$ cat config.mk
export PLATFORM = ihp-sg13g2
export DESIGN_NAME = cs5343_i2s_rx_flat
export DESIGN_NICKNAME = d
export VERILOG_FILES = /design/src/rtl/cs5343_i2s_rx_if.sv /design/src/rtl/cs5343_i2s_rx.sv /design/src/flat_wrapper.sv
export SDC_FILE = /design/constraint.sdc
export NUM_CORES = 1
export LEC_CHECK = 0
export BUFFER_PORTS_ARGS = -buffer_cell sg13g2_buf_2
export CORE_ASPECT_RATIO = 0.75
export CORE_MARGIN = 30
export CORE_UTILIZATION = 57
export CTS_CLUSTER_DIAMETER = 100
export CTS_CLUSTER_SIZE = 8
export DETAILED_ROUTE_END_ITERATION = 7
export HOLD_SLACK_MARGIN = 0.05
export PLACE_DENSITY = 0.91
export SLEW_MARGIN = 10
export SYNTH_ARGS = -nofsm -noshare
export SYNTH_HDL_FRONTEND = slang
export SYNTH_SLANG_ARGS = --single-unit
export TNS_END_PERCENT = 20
$ cat constraint.sdc
create_clock -name clk -period 1.4 [get_ports clk]
set_clock_uncertainty 0.1 [all_clocks]
set_input_delay 0.28 -clock clk [delete_from_list [all_inputs] [get_ports clk]]
set_output_delay 0.28 -clock clk [all_outputs]
set_load 0.02 [all_outputs]
$ cat src/rtl/cs5343_i2s_rx_if.sv
// Stereo sample stream from the CS5343 capture engine toward dafx_core.
// The overrun flag and its clear travel with the stream they describe.
interface cs5343_i2s_rx_if #(
    parameter int SAMPLE_WIDTH_P = 24
) ();
    logic [SAMPLE_WIDTH_P-1:0] rx_left;
    logic [SAMPLE_WIDTH_P-1:0] rx_right;
    logic                      rx_valid;
    logic                      rx_ready;
    logic                      rx_overrun;
    logic                      rx_overrun_clr;

    modport master (
        output rx_left,
        output rx_right,
        output rx_valid,
        output rx_overrun,
        input  rx_ready,
        input  rx_overrun_clr
    );

    modport slave (
        input  rx_left,
        input  rx_right,
        input  rx_valid,
        input  rx_overrun,
        output rx_ready,
        output rx_overrun_clr
    );
endinterface

$ cat src/rtl/cs5343_i2s_rx.sv
// I2S master receiver for the CS5343 ADC: one free-running frame counter drives
// SCLK/LRCK and the capture strobes, and each finished frame is presented as one stereo pair.
module cs5343_i2s_rx #(
    parameter int SAMPLE_WIDTH_P = 24,
    parameter int SLOT_WIDTH_P   = 32,
    parameter int SCLK_DIV_P     = 4
) (
    input  logic               clk,
    input  logic               rst_n,
    input  logic               rx_en,
    output logic               cs_rx_sclk,
    output logic               cs_rx_lrck,
    input  logic               cs_rx_sdin,
    cs5343_i2s_rx_if.master    rx_bus
);
    localparam int CNT_W  = $clog2(SCLK_DIV_P * 2 * SLOT_WIDTH_P);
    localparam int DIV_W  = $clog2(SCLK_DIV_P);
    localparam int SLOT_W = $clog2(SLOT_WIDTH_P);

    localparam logic [DIV_W-1:0]  STROBE_PH = DIV_W'(SCLK_DIV_P / 2);
    localparam logic [SLOT_W-1:0] FIRST_K   = SLOT_W'(1);
    localparam logic [SLOT_W-1:0] LAST_K    = SLOT_W'(SAMPLE_WIDTH_P);

    logic [CNT_W-1:0]          r_cnt;
    logic [SAMPLE_WIDTH_P-1:0] r_shift_l;
    logic [SAMPLE_WIDTH_P-1:0] r_shift_r;
    logic [SAMPLE_WIDTH_P-1:0] r_left;
    logic [SAMPLE_WIDTH_P-1:0] r_right;
    logic                      r_valid;
    logic                      r_overrun;

    logic [DIV_W-1:0]          w_phase;
    logic [SLOT_W-1:0]         w_k;
    logic                      w_right_slot;
    logic                      w_strobe;
    logic                      w_data_bit;
    logic                      w_complete;
    logic                      w_xfer;
    logic                      w_drop;

    assign w_phase      = r_cnt[DIV_W-1:0];
    assign w_k          = r_cnt[DIV_W +: SLOT_W];
    assign w_right_slot = r_cnt[CNT_W-1];
    assign w_strobe     = rx_en && (w_phase == STROBE_PH);
    assign w_data_bit   = (w_k >= FIRST_K) && (w_k <= LAST_K);
    assign w_complete   = w_strobe && w_right_slot && (w_k == LAST_K);
    assign w_xfer       = r_valid && rx_bus.rx_ready;
    assign w_drop       = w_complete && r_valid && !rx_bus.rx_ready;

    // Frame counter; held at zero while idle so every enable starts on a left slot.
    always_ff @(posedge clk or negedge rst_n) begin
        if (!rst_n) begin
            r_cnt <= '0;
        end else if (!rx_en) begin
            r_cnt <= '0;
        end else begin
            r_cnt <= r_cnt + CNT_W'(1);
        end
    end

    // Deserialisers, MSB first; cleared while idle to drop any partial frame.
    always_ff @(posedge clk or negedge rst_n) begin
        if (!rst_n) begin
            r_shift_l <= '0;
            r_shift_r <= '0;
        end else if (!rx_en) begin
            r_shift_l <= '0;
            r_shift_r <= '0;
        end else if (w_strobe && w_data_bit) begin
            if (w_right_slot) begin
                r_shift_r <= {r_shift_r[SAMPLE_WIDTH_P-2:0], cs_rx_sdin};
            end else begin
                r_shift_l <= {r_shift_l[SAMPLE_WIDTH_P-2:0], cs_rx_sdin};
            end
        end else begin
            r_shift_l <= r_shift_l;
            r_shift_r <= r_shift_r;
        end
    end

    // Output pair and handshake; the right LSB is merged straight from the pin on completion.
    always_ff @(posedge clk or negedge rst_n) begin
        if (!rst_n) begin
            r_left    <= '0;
            r_right   <= '0;
            r_valid   <= 1'b0;
            r_overrun <= 1'b0;
        end else begin
            if (w_complete && !w_drop) begin
                r_left  <= r_shift_l;
                r_right <= {r_shift_r[SAMPLE_WIDTH_P-2:0], cs_rx_sdin};
                r_valid <= 1'b1;
            end else if (w_xfer) begin
                r_valid <= 1'b0;
            end else begin
                r_valid <= r_valid;
            end

            if (w_drop) begin
                r_overrun <= 1'b1;
            end else if (rx_bus.rx_overrun_clr) begin
                r_overrun <= 1'b0;
            end else begin
                r_overrun <= r_overrun;
            end
        end
    end

    assign cs_rx_sclk        = r_cnt[DIV_W-1];
    assign cs_rx_lrck        = r_cnt[CNT_W-1];
    assign rx_bus.rx_left    = r_left;
    assign rx_bus.rx_right   = r_right;
    assign rx_bus.rx_valid   = r_valid;
    assign rx_bus.rx_overrun = r_overrun;
endmodule

$ cat src/flat_wrapper.sv
// flat-port wrapper written by rule: the top's interface ports become plain ports
module cs5343_i2s_rx_flat 
#(
    parameter int SAMPLE_WIDTH_P = 24,
    parameter int SLOT_WIDTH_P   = 32,
    parameter int SCLK_DIV_P     = 4
)
  (clk, rst_n, rx_en, cs_rx_sclk, cs_rx_lrck, cs_rx_sdin, rx_bus_rx_left, rx_bus_rx_right, rx_bus_rx_valid, rx_bus_rx_overrun, rx_bus_rx_ready, rx_bus_rx_overrun_clr);
  cs5343_i2s_rx_if #(.SAMPLE_WIDTH_P(SAMPLE_WIDTH_P)) rx_bus_i ();
  input  logic clk;
  input  logic rst_n;
  input  logic rx_en;
  output logic cs_rx_sclk;
  output logic cs_rx_lrck;
  input  logic cs_rx_sdin;
  output wire logic [$bits(rx_bus_i.rx_left)-1:0] rx_bus_rx_left;
  output wire logic [$bits(rx_bus_i.rx_right)-1:0] rx_bus_rx_right;
  output wire logic [$bits(rx_bus_i.rx_valid)-1:0] rx_bus_rx_valid;
  output wire logic [$bits(rx_bus_i.rx_overrun)-1:0] rx_bus_rx_overrun;
  input wire logic [$bits(rx_bus_i.rx_ready)-1:0] rx_bus_rx_ready;
  input wire logic [$bits(rx_bus_i.rx_overrun_clr)-1:0] rx_bus_rx_overrun_clr;
  assign rx_bus_rx_left = rx_bus_i.rx_left;
  assign rx_bus_rx_right = rx_bus_i.rx_right;
  assign rx_bus_rx_valid = rx_bus_i.rx_valid;
  assign rx_bus_rx_overrun = rx_bus_i.rx_overrun;
  assign rx_bus_i.rx_ready = rx_bus_rx_ready;
  assign rx_bus_i.rx_overrun_clr = rx_bus_rx_overrun_clr;
  cs5343_i2s_rx #(.SAMPLE_WIDTH_P(SAMPLE_WIDTH_P), .SLOT_WIDTH_P(SLOT_WIDTH_P), .SCLK_DIV_P(SCLK_DIV_P)) u_core (.clk(clk), .rst_n(rst_n), .rx_en(rx_en), .cs_rx_sclk(cs_rx_sclk), .cs_rx_lrck(cs_rx_lrck), .cs_rx_sdin(cs_rx_sdin), .rx_bus(rx_bus_i));
endmodule
=== Word level (Yosys, flattened, before mapping) ===
Cells that the tools add are included.
W data, S select, Z words.

* Register bits after elaboration: 105
* Input port bits: 6
* Output and inout bits: 52
* Word-level logic and storage cells: 41

* Add/subtract/negate cells: 1
* Magnitude comparators: 2
* Equality and inequality tests: 5
* Muxes and demuxes: 11
* Reduce and logical (&&, ||, !) cells: 15

{| class="wikitable"
|+ Operators by type and width
! cell !! count
|-
| $mux W24 || 3
|-
| $mux W23 || 3
|-
| $logic_and A1 B1 Y1 || 9
|-
| $add A8 B1 Y8 const B || 1
|-
| $mux W8 || 1
|-
| $eq A5 B5 Y1 const B || 1
|-
| $ge A5 B1 Y1 const B || 1
|-
| $le A5 B5 Y1 const B || 1
|-
| $mux W1 || 4
|-
| $ne A2 B1 Y1 const B || 2
|-
| $reduce_and A2 Y1 || 2
|-
| $reduce_bool A2 Y1 || 2
|-
| $eq A2 B2 Y1 const B || 1
|-
| $logic_not A1 Y1 || 2
|-
| $ne A2 B2 Y1 const B || 1
|}

=== Logic depth before layout (Yosys ltp) ===
Gate-level depths: netlist of run 1.

* Depth in word-level cells: 9
* Gate-level depth with buffers: 8
* Gate-level depth less buffers: 4

=== Worst setup path before layout of run 1 ===
No wires, ideal clock.

* Path kind: input -> register
* Start point: input rx_en
* End point: register u_core.r_right[10] (netlist: u_core.rx_bus.rx_right[10])
* Setup time: 0.119 ns
* Arrival time: 1.103 ns
* Required time: 1.181 ns
* Setup slack: 0.078 ns
* Cell stages on the path: 8
* Buffers on the path: 4
* Cells stage by stage: buf_8 > nor2b_2 > and3_2 > nand4_1 > buf_2 > buf_8 > buf_16 > mux2_1

* Cells in the longest elaborated chain, start to end: 7

{| class="wikitable"
|+ Ends and longest elaborated chain
! what !! RTL line !! source
|-
| start, declared || flat_wrapper.sv:12 || <nowiki>input logic rx_en;</nowiki>
|-
| $logic_and A1 B1 Y1 (*) || cs5343_i2s_rx.sv:44 || <nowiki>assign w_strobe = rx_en && (w_phase == STROBE_PH);</nowiki>
|-
| $logic_and A1 B1 Y1 (*) (2 in series) || cs5343_i2s_rx.sv:46 || <nowiki>assign w_complete = w_strobe && w_right_slot && (w_k == LAST_K);</nowiki>
|-
| $logic_and A1 B1 Y1 (2 in series) || cs5343_i2s_rx.sv:48 || <nowiki>assign w_drop = w_complete && r_valid && !rx_bus.rx_ready;</nowiki>
|-
| $logic_not A1 Y1 || cs5343_i2s_rx.sv:89 || <nowiki>if (w_complete && !w_drop) begin</nowiki>
|-
| $logic_and A1 B1 Y1 (*) || cs5343_i2s_rx.sv:89 ||
|-
| end signal, assigned || cs5343_i2s_rx.sv:91 || <nowiki>r_right <= {r_shift_r[SAMPLE_WIDTH_P-2:0], cs_rx_sdin};</nowiki>
|-
| end, declared || cs5343_i2s_rx.sv:28 || <nowiki>logic [SAMPLE_WIDTH_P-1:0] r_right;</nowiki>
|}

Mark *: on every way between the ends. The rest lies on a longest branch, timed or not.
A chain may end at the register's enable or synchronous reset.

=== Worst setup path in the final report of run 1 ===
* Start point: register u_core.r_cnt[2]
* End point: register u_core.r_shift_l[21]

* Cells in the longest elaborated chain, start to end: 5
* Elaborated cells between the ends (all ways): 6
* Those cells by class: order compare (2); eq/ne (1); reduce/logical (3)

{| class="wikitable"
|+ Ends and longest elaborated chain
! what !! RTL line !! source
|-
| start, declared || cs5343_i2s_rx.sv:24 || <nowiki>logic [CNT_W-1:0] r_cnt;</nowiki>
|-
| start signal, assigned || cs5343_i2s_rx.sv:57 || <nowiki>r_cnt <= r_cnt + CNT_W'(1);</nowiki>
|-
| $ge A5 B1 Y1 / $le A5 B5 Y1 (equally long branches) || cs5343_i2s_rx.sv:45 || <nowiki>assign w_data_bit = (w_k >= FIRST_K) && (w_k <= LAST_K);</nowiki>
|-
| $logic_and A1 B1 Y1 (*) || cs5343_i2s_rx.sv:45 ||
|-
| $logic_and A1 B1 Y1 (*) || cs5343_i2s_rx.sv:69 || <nowiki>end else if (w_strobe && w_data_bit) begin</nowiki>
|-
| $ne A2 B1 Y1 (no line) (*) || -- ||
|-
| $reduce_and A2 Y1 (no line) (*) || -- ||
|-
| end signal, assigned || cs5343_i2s_rx.sv:73 || <nowiki>r_shift_l <= {r_shift_l[SAMPLE_WIDTH_P-2:0], cs_rx_sdin};</nowiki>
|-
| end signal, assigned || cs5343_i2s_rx.sv:76 || <nowiki>r_shift_l <= r_shift_l;</nowiki>
|-
| end, declared || cs5343_i2s_rx.sv:25 || <nowiki>logic [SAMPLE_WIDTH_P-1:0] r_shift_l;</nowiki>
|}

Marks and branches as above.

==> results by group, run 1 <==
Synthesis
  • Count leader, synth: dfrbpq_1
  • Count of cell types in the netlist: 21
  • Yosys warnings: 1
  • Post-synth top area cell: dfrbpq_1
  • Area contributors post-synth: dfrbpq_1, mux2_1, and2_1
  • Post-synth top cells: dfrbpq_1, mux2_1, and2_1, buf_2
  • Synthesized area per cell: 26.5 um^2
  • Mapped Area: 7940 um^2
  • Main flop type after synthesis: dfrbpq_1
  • Synth top area share: 0.648
  • Sequential share of the synthesized area: 0.648
  • Synth Instances: 300
  • Syn Nets: 306
  • #FFs+latches synth: 105

Critical path
  • R2R Setup Slk: 0.1 ns
  • CP arrival: 1.42 ns
  • Most used cell, CP: mux2_1
  • Crit Path Max Fanout: 8
  • Critical path type: reg2reg
  • CP max-delay cell: dfrbpq_1
  • CP peak stage delay: 0.22 ns
  • CP Launch Type: flip-flop
  • Crit. End Element: flip-flop
  • Worst path cell trace: nor3_2, mux2_1, nand4_1, buf_4, buf_2, mux2_1
  • Worst EP required: 1.52 ns

Floorplanning
  • Die Footprint: 31,800 um^2
  • N_taps: 0
  • Die width: 196 um
  • I/O pin total: 58
  • Initial core utilization: 0.594
  • Die height: 162 um
  • Core Region: 13,400 um^2
  • Num rows: 26

Timing
  • Slew HR: 0.911
  • Total negative slack: 0 ns
  • Max Fclk: 768 MHz
  • Final setup violation count: 0
  • Max-fanout violation count: 1
  • Hold Fails Final Rpt: 0
  • Min Tclk post-route: 1.30 ns
  • Max-slew violations: 0
  • Worst slew pin tran: 0.223 ns
  • Tcrit/Tclk final: 0.929
  • RSZ-0062 raised after global routing: false

Routing
  • Drt pass-1 iters: 4
  • Antenna Nets Post-Route: 0
  • 1st-iter DRT viols: 113
  • Post-DR wirelength/cell: 28.7 um
  • Post-route DRC: 0
  • Via/cell ratio: 5.94
  • Routed vias: 2,475
  • Routed WL: 12.0 mm

Clock tree
  • Total CTS buffers: 17
  • H-Tree Depth: 4
  • Clk slew on worst S/H paths: 0.04 ns
  • Worst-skew pair later-pin latency: 0.34 ns
  • CTS tree: built
  • Post-CTS setup buffer count: 0
  • Post-cts resize count: 0
  • Root Buffer Master: buf_4
  • Clock tree buffer depth: 2
  • Clk sink count: 105

GRT
  • Largest net degree at the start of global routing: 17
  • GRT Total Usage: 0.0519
  • GR Overflow Total: 0
  • First-pass GRT wire length: 18.6 mm
  • Initial antenna violation count: 0
  • Vias in the first global route: 2,756

Power
  • Leak: 332 nW
  • Maximum VDD drop: 0.00415 V
  • Pwr Density: 628 nW/um^2
  • Overall Power: 5.73 mW

Placed design
  • DP HPWL: 9.41 mm
  • GPL Wtd Cong: 0.508
  • Buffers on Ports: 57

Status
  • Status: finished with violations
  • Failing checks: fanout limit

Layout
  • Nets: 418
  • # diodes: 0
  • Layout cell share with drive strength beyond 1: 0.235
  • P&R area growth vs syn: 15.0%

Flow run
  • Max_cap viols: 0

Worst hold path
  • Hold crit path type: in2reg
-- worst max-delay path: cells and delay by family, from the launching register on --
family | cells | cell delay, ns
DFF | 1 | 0.22
muxes | 2 | 0.40
and+or+nand+nor | 2 | 0.21
buffers and inverters | 2 | 0.26
-- cells in the final DEF (no fill, tap or decap) --
master / count
buf_1: 29
buf_8: 16
buf_4: 10
dfrbpq_1: 105
nor2b_2: 1
o21ai_1: 1
or2_1: 1
and2_1: 55
xnor2_1: 5
nand3_1: 4
buf_2: 69
nand2_1: 5
nand4_1: 2
and4_1: 1
nand2b_1: 2
and3_2: 1
mux2_1: 96
xor2_1: 2
inv_1: 8
dlygate4sd3_1: 3
nor3_2: 1
-- layout make-up --
cell class | count | area (um^2)
Clock buffer | 17 | 392
Inverter | 1 | 5.44
Multi-Input combinational cell | 177 | 2530
Sequential cell | 105 | 5140
Fill cell | 571 | 4230
Clock inverter | 7 | 38.1
Timing Repair Buffer | 110 | 1020
-- power by group --
group	total, mW	internal [mW]	switching, mW
Sequential	4.07	4.06	0.00737
Clock	1.56	0.877	0.684
Combinational	0.100	0.0352	0.0650
-- metrics by stage --
step / area (um^2) / util / cells / hold slack, ns / setup WS (ns)
2_1_floorplan: 7940 / - / 300 / 0.191 / 0.0782
3_3_place_gp: 8650 / 0.648 / 390 / 0.182 / 0.0486
3_5_place_dp: 8650 / 0.648 / 390 / 0.180 / 0.00441
4_1_cts: 9120 / 0.683 / 417 / 0.0627 / 0.0919
5_1_grt: 9120 / 0.683 / 417 / 0.0858 / 0.0440
6_report: 9120 / 0.683 / 417 / 0.0784 / 0.0988
-- final timing paths --
path / end / startpoint / cells after the start
worst min register to register: u_core.rx_bus.rx_overrun / u_core.rx_bus.rx_overrun / 2
worst max-delay path: u_core.r_shift_l[21] / u_core.r_cnt[2] / 6
min in group asynchronous: u_core.rx_bus.rx_right[8] / rst_n / 2
worst min-delay path: u_core.rx_bus.rx_valid / rx_bus_rx_ready / 3
max in group asynchronous: u_core.rx_bus.rx_left[14] / rst_n / 3
worst max register to register: u_core.r_shift_l[21] / u_core.r_cnt[2] / 6
-- logic make-up (layout without fill, tap and decap cells) --
logic type             after synthesis  after routing  synth area share
multiplexers                        96             96             0.219
flip-flops                         105            105             0.648
AND/OR/NAND/NOR                     73             73            0.0853
XOR/XNOR                             7              7            0.0128
AO/OA/AOI/OAI                        1              1           0.00114
buffers and inverters               18            135            0.0332
-- per-layer routing --
layer   part of all wire  vias up  global-route usage  wire length, um
Metal1                 -     1334                   -                -
Metal2              0.51     1122               0.121             6130
Metal3              0.48       17              0.0900             5750
Metal4            0.0059        2                   0               70
Metal5           0.00050        -                   0                6
-- flip-flops by register name, indices dropped and copies added, names as in the netlist --
name                      cells
u_core.rx_bus.rx_overrun      1
u_core.rx_bus.rx_valid        1
u_core.r_cnt                  8
u_core.r_shift_l             24
u_core.r_shift_r             23
u_core.rx_bus.rx_left        24
u_core.rx_bus.rx_right       24
-- timing repair --
action,in CTS,in global routing
hold buffers,3,0
setup endpoints to repair,0,0
hold endpoints to repair,3,0
(Power assumes the default switching activity.)
==> inputs of run 2 (changes only) <==
--- a/config.mk
+++ b/config.mk
@@ -5,7 +5,7 @@
 export SDC_FILE = /design/constraint.sdc
 export NUM_CORES = 1
 export LEC_CHECK = 0
-export BUFFER_PORTS_ARGS = -buffer_cell sg13g2_buf_2
+export BUFFER_PORTS_ARGS = -buffer_cell sg13g2_buf_1
 export CORE_ASPECT_RATIO = 0.75
 export CORE_MARGIN = 30
 export CORE_UTILIZATION = 57
==> run 2 against run 1 <==
  * The run still ends with fanout limit unresolved
  * Final cell count is 0.72% higher
  * Sequential power hardly changed
  * Cell area hardly changed
  * Power is 0.17% higher
  * Combinational power hardly changed
  * Die area stayed put
  * Routed wire length is 2.6% higher
  * Core utilization hardly changed
  * Clock-buffer cell count stayed put
  * Worst setup slack better by 0.0059 ns
  * Sequential share of layout area hardly changed
==> results by group, run 2 (synthesis results as in run 1) <==
Power
  • Clock share of power: 0.274
  • Sw Share: 0.133
  • Share of power burned in registers: 0.709
  • Maximum VDD drop: 0.00423 V
  • Pwr Density: 629 nW/um^2
  • Leak: 332 nW
  • Int Power: 4.97 mW
  • Combinational power share: 0.018
  • Switching pwr: 0.764 mW

Critical path
  • Crit Path Max Fanout: 8
  • CP Launch Type: flip-flop
  • CP arrival: 1.42 ns
  • Worst r2r path cells: 6
  • Worst EP required: 1.53 ns
  • Crit. End Element: flip-flop
  • RR Endpoint: u_core.r_shift_l[13]
  • Worst R2R Start: u_core.r_cnt[3]
  • R2R Setup Slk: 0.10 ns
  • Critical path type: reg2reg

GRT
  • GR Overflow Total: 0
  • Vias in the first global route: 2,821
  • First-pass GRT wire length: 19.4 mm
  • GRT Total Usage: 0.0537
  • Initial antenna violation count: 0
  • Largest net degree at the start of global routing: 17

Timing
  • Final setup violation count: 0
  • Slew HR: 0.918
  • Worst slew pin tran: 0.205 ns
  • Tcrit/Tclk final: 0.925
  • RSZ-0062 raised after global routing: false
  • Max-fanout violation count: 1
  • Total negative slack: 0 ns
  • Hold Fails Final Rpt: 0
  • Min Tclk post-route: 1.30 ns
  • Max Fclk: 772 MHz
  • Final WS setup: 0.105 ns
  • Max-slew violations: 0

Worst hold path
  • Hold path endpoint: u_core.rx_bus.rx_valid
  • Worst hold start: rx_bus_rx_ready
  • Hold crit path type: in2reg
  • Hold path depth: 3

Routing
  • Post-DR wirelength/cell: 29.2 um
  • Routed vias: 2,482
  • Routed WL: 12.3 mm
  • Drt pass-1 iters: 4
  • 1st-iter DRT viols: 125
  • Via/cell ratio: 5.91
  • Post-route DRC: 0
  • Antenna Nets Post-Route: 0

Floorplanning
  • Num rows: 26
  • Die width: 196 um
  • Die Footprint: 31,800 um^2
  • Die height: 162 um
  • Core Region: 13,400 um^2
  • N_taps: 0
  • I/O pin total: 58
  • Initial core utilization: 0.594

Clock tree
  • Worst-skew pair later-pin latency: 0.34 ns
  • Clock tree buffer depth: 2
  • CTS tree: built
  • Clk slew on worst S/H paths: 0.04 ns
  • Root Buffer Master: buf_4
  • Total CTS buffers: 17
  • Clk sink count: 105
  • H-Tree Depth: 4

Status
  • Failing checks: fanout limit
  • Status: finished with violations

Placed design
  • Buffers on Ports: 57
  • Post-Place Worst Slack: -0.0436 ns
  • DP HPWL: 9.69 mm
  • GPL Wtd Cong: 0.509

Layout
  • Commonest cells after routing, fill and taps aside: dfrbpq_1, mux2_1, buf_1
  • Nets: 421
  • Layout cell share with drive strength beyond 1: 0.102
  • P&R area growth vs syn: 14.9%
  • Commonest non-fill, non-tap cell in the layout: dfrbpq_1
  • # diodes: 0

Flow run
  • Max_cap viols: 0
-- run 2: cell types whose count changed in the layout (fill, tap and decap cells not counted), sizes merged --
cell,delta
buf,+4
dlygate4sd3,-1
-- run 2: final cells by class --
type | count | area, um^2
clock buffers | 17 | 392
clock inverters | 7 | 38.1
fillers | 563 | 4230
inverters | 1 | 5.44
multi-input cells | 177 | 2530
flip-flops and latches | 105 | 5140
repair buffers | 113 | 1010
-- run 2: worst max path at each step --
stage | startpoint | end | slack (ns) | depth (start not counted)
floorplan | rx_en | u_core.rx_bus.rx_right[10] | 0.08 | 8
global placement | rx_en | u_core.r_shift_l[19] | -0.02 | 7
detailed placement | rx_en | u_core.r_shift_l[18] | -0.04 | 7
CTS | u_core.r_cnt[2] | u_core.r_shift_l[18] | 0.03 | 6
global route | u_core.r_cnt[0] | u_core.rx_bus.rx_left[7] | 0.03 | 6
finish | u_core.r_cnt[3] | u_core.r_shift_l[13] | 0.10 | 6
-- run 2: critical path, cell delays in order, from the launching register on --
cell and delay, ns:
dfrbpq_1 0.21, nor3_2 0.14, mux2_1 0.15, nand4_1 0.17, buf_8 0.14, buf_2 0.13
mux2_1 0.15
-- run 2: power by group through the flow --
stage / clock (mW) / combinational (mW) / sequential, mW
finish: 1.57 / 0.101 / 4.07
global route: 1.71 / 0.111 / 4.06
CTS: 1.61 / 0.101 / 4.06
detailed placement: 0 / 0.0984 / 4.11
global placement: 0 / 0.0949 / 4.11
floorplan: 0 / 0.0276 / 4.11
-- run 2: routing by layer --
metal | vias up | track usage | routed length [um]
Metal3 | 26 | 0.0924 | 5700
Metal1 | 1342 | - | -
Metal4 | 2 | 0 | 116
Metal2 | 1112 | 0.126 | 6440
Metal5 | - | 0 | 12
-- run 2: per-stage QoR --
step	cell area (um^2)	utilization	instances	hold WS, ns	power, mW
2_1_floorplan	7940	-	300	0.191	4.14
3_3_place_gp	8640	0.647	393	0.181	4.20
3_5_place_dp	8640	0.647	393	0.182	4.21
4_1_cts	9090	0.681	418	0.0627	5.77
5_1_grt	9120	0.683	420	0.0821	5.88
6_report	9120	0.683	420	0.0959	5.74
-- run 2: repair_timing --
action | 4_1_cts | 5_1_grt
pin swaps | 0 | 2
gates resized for setup | 1 | 1
endpoints found under the setup margin | 8 | 1
setup buffers | 0 | 1
endpoints found under the hold margin | 1 | 1
hold buffers | 1 | 1
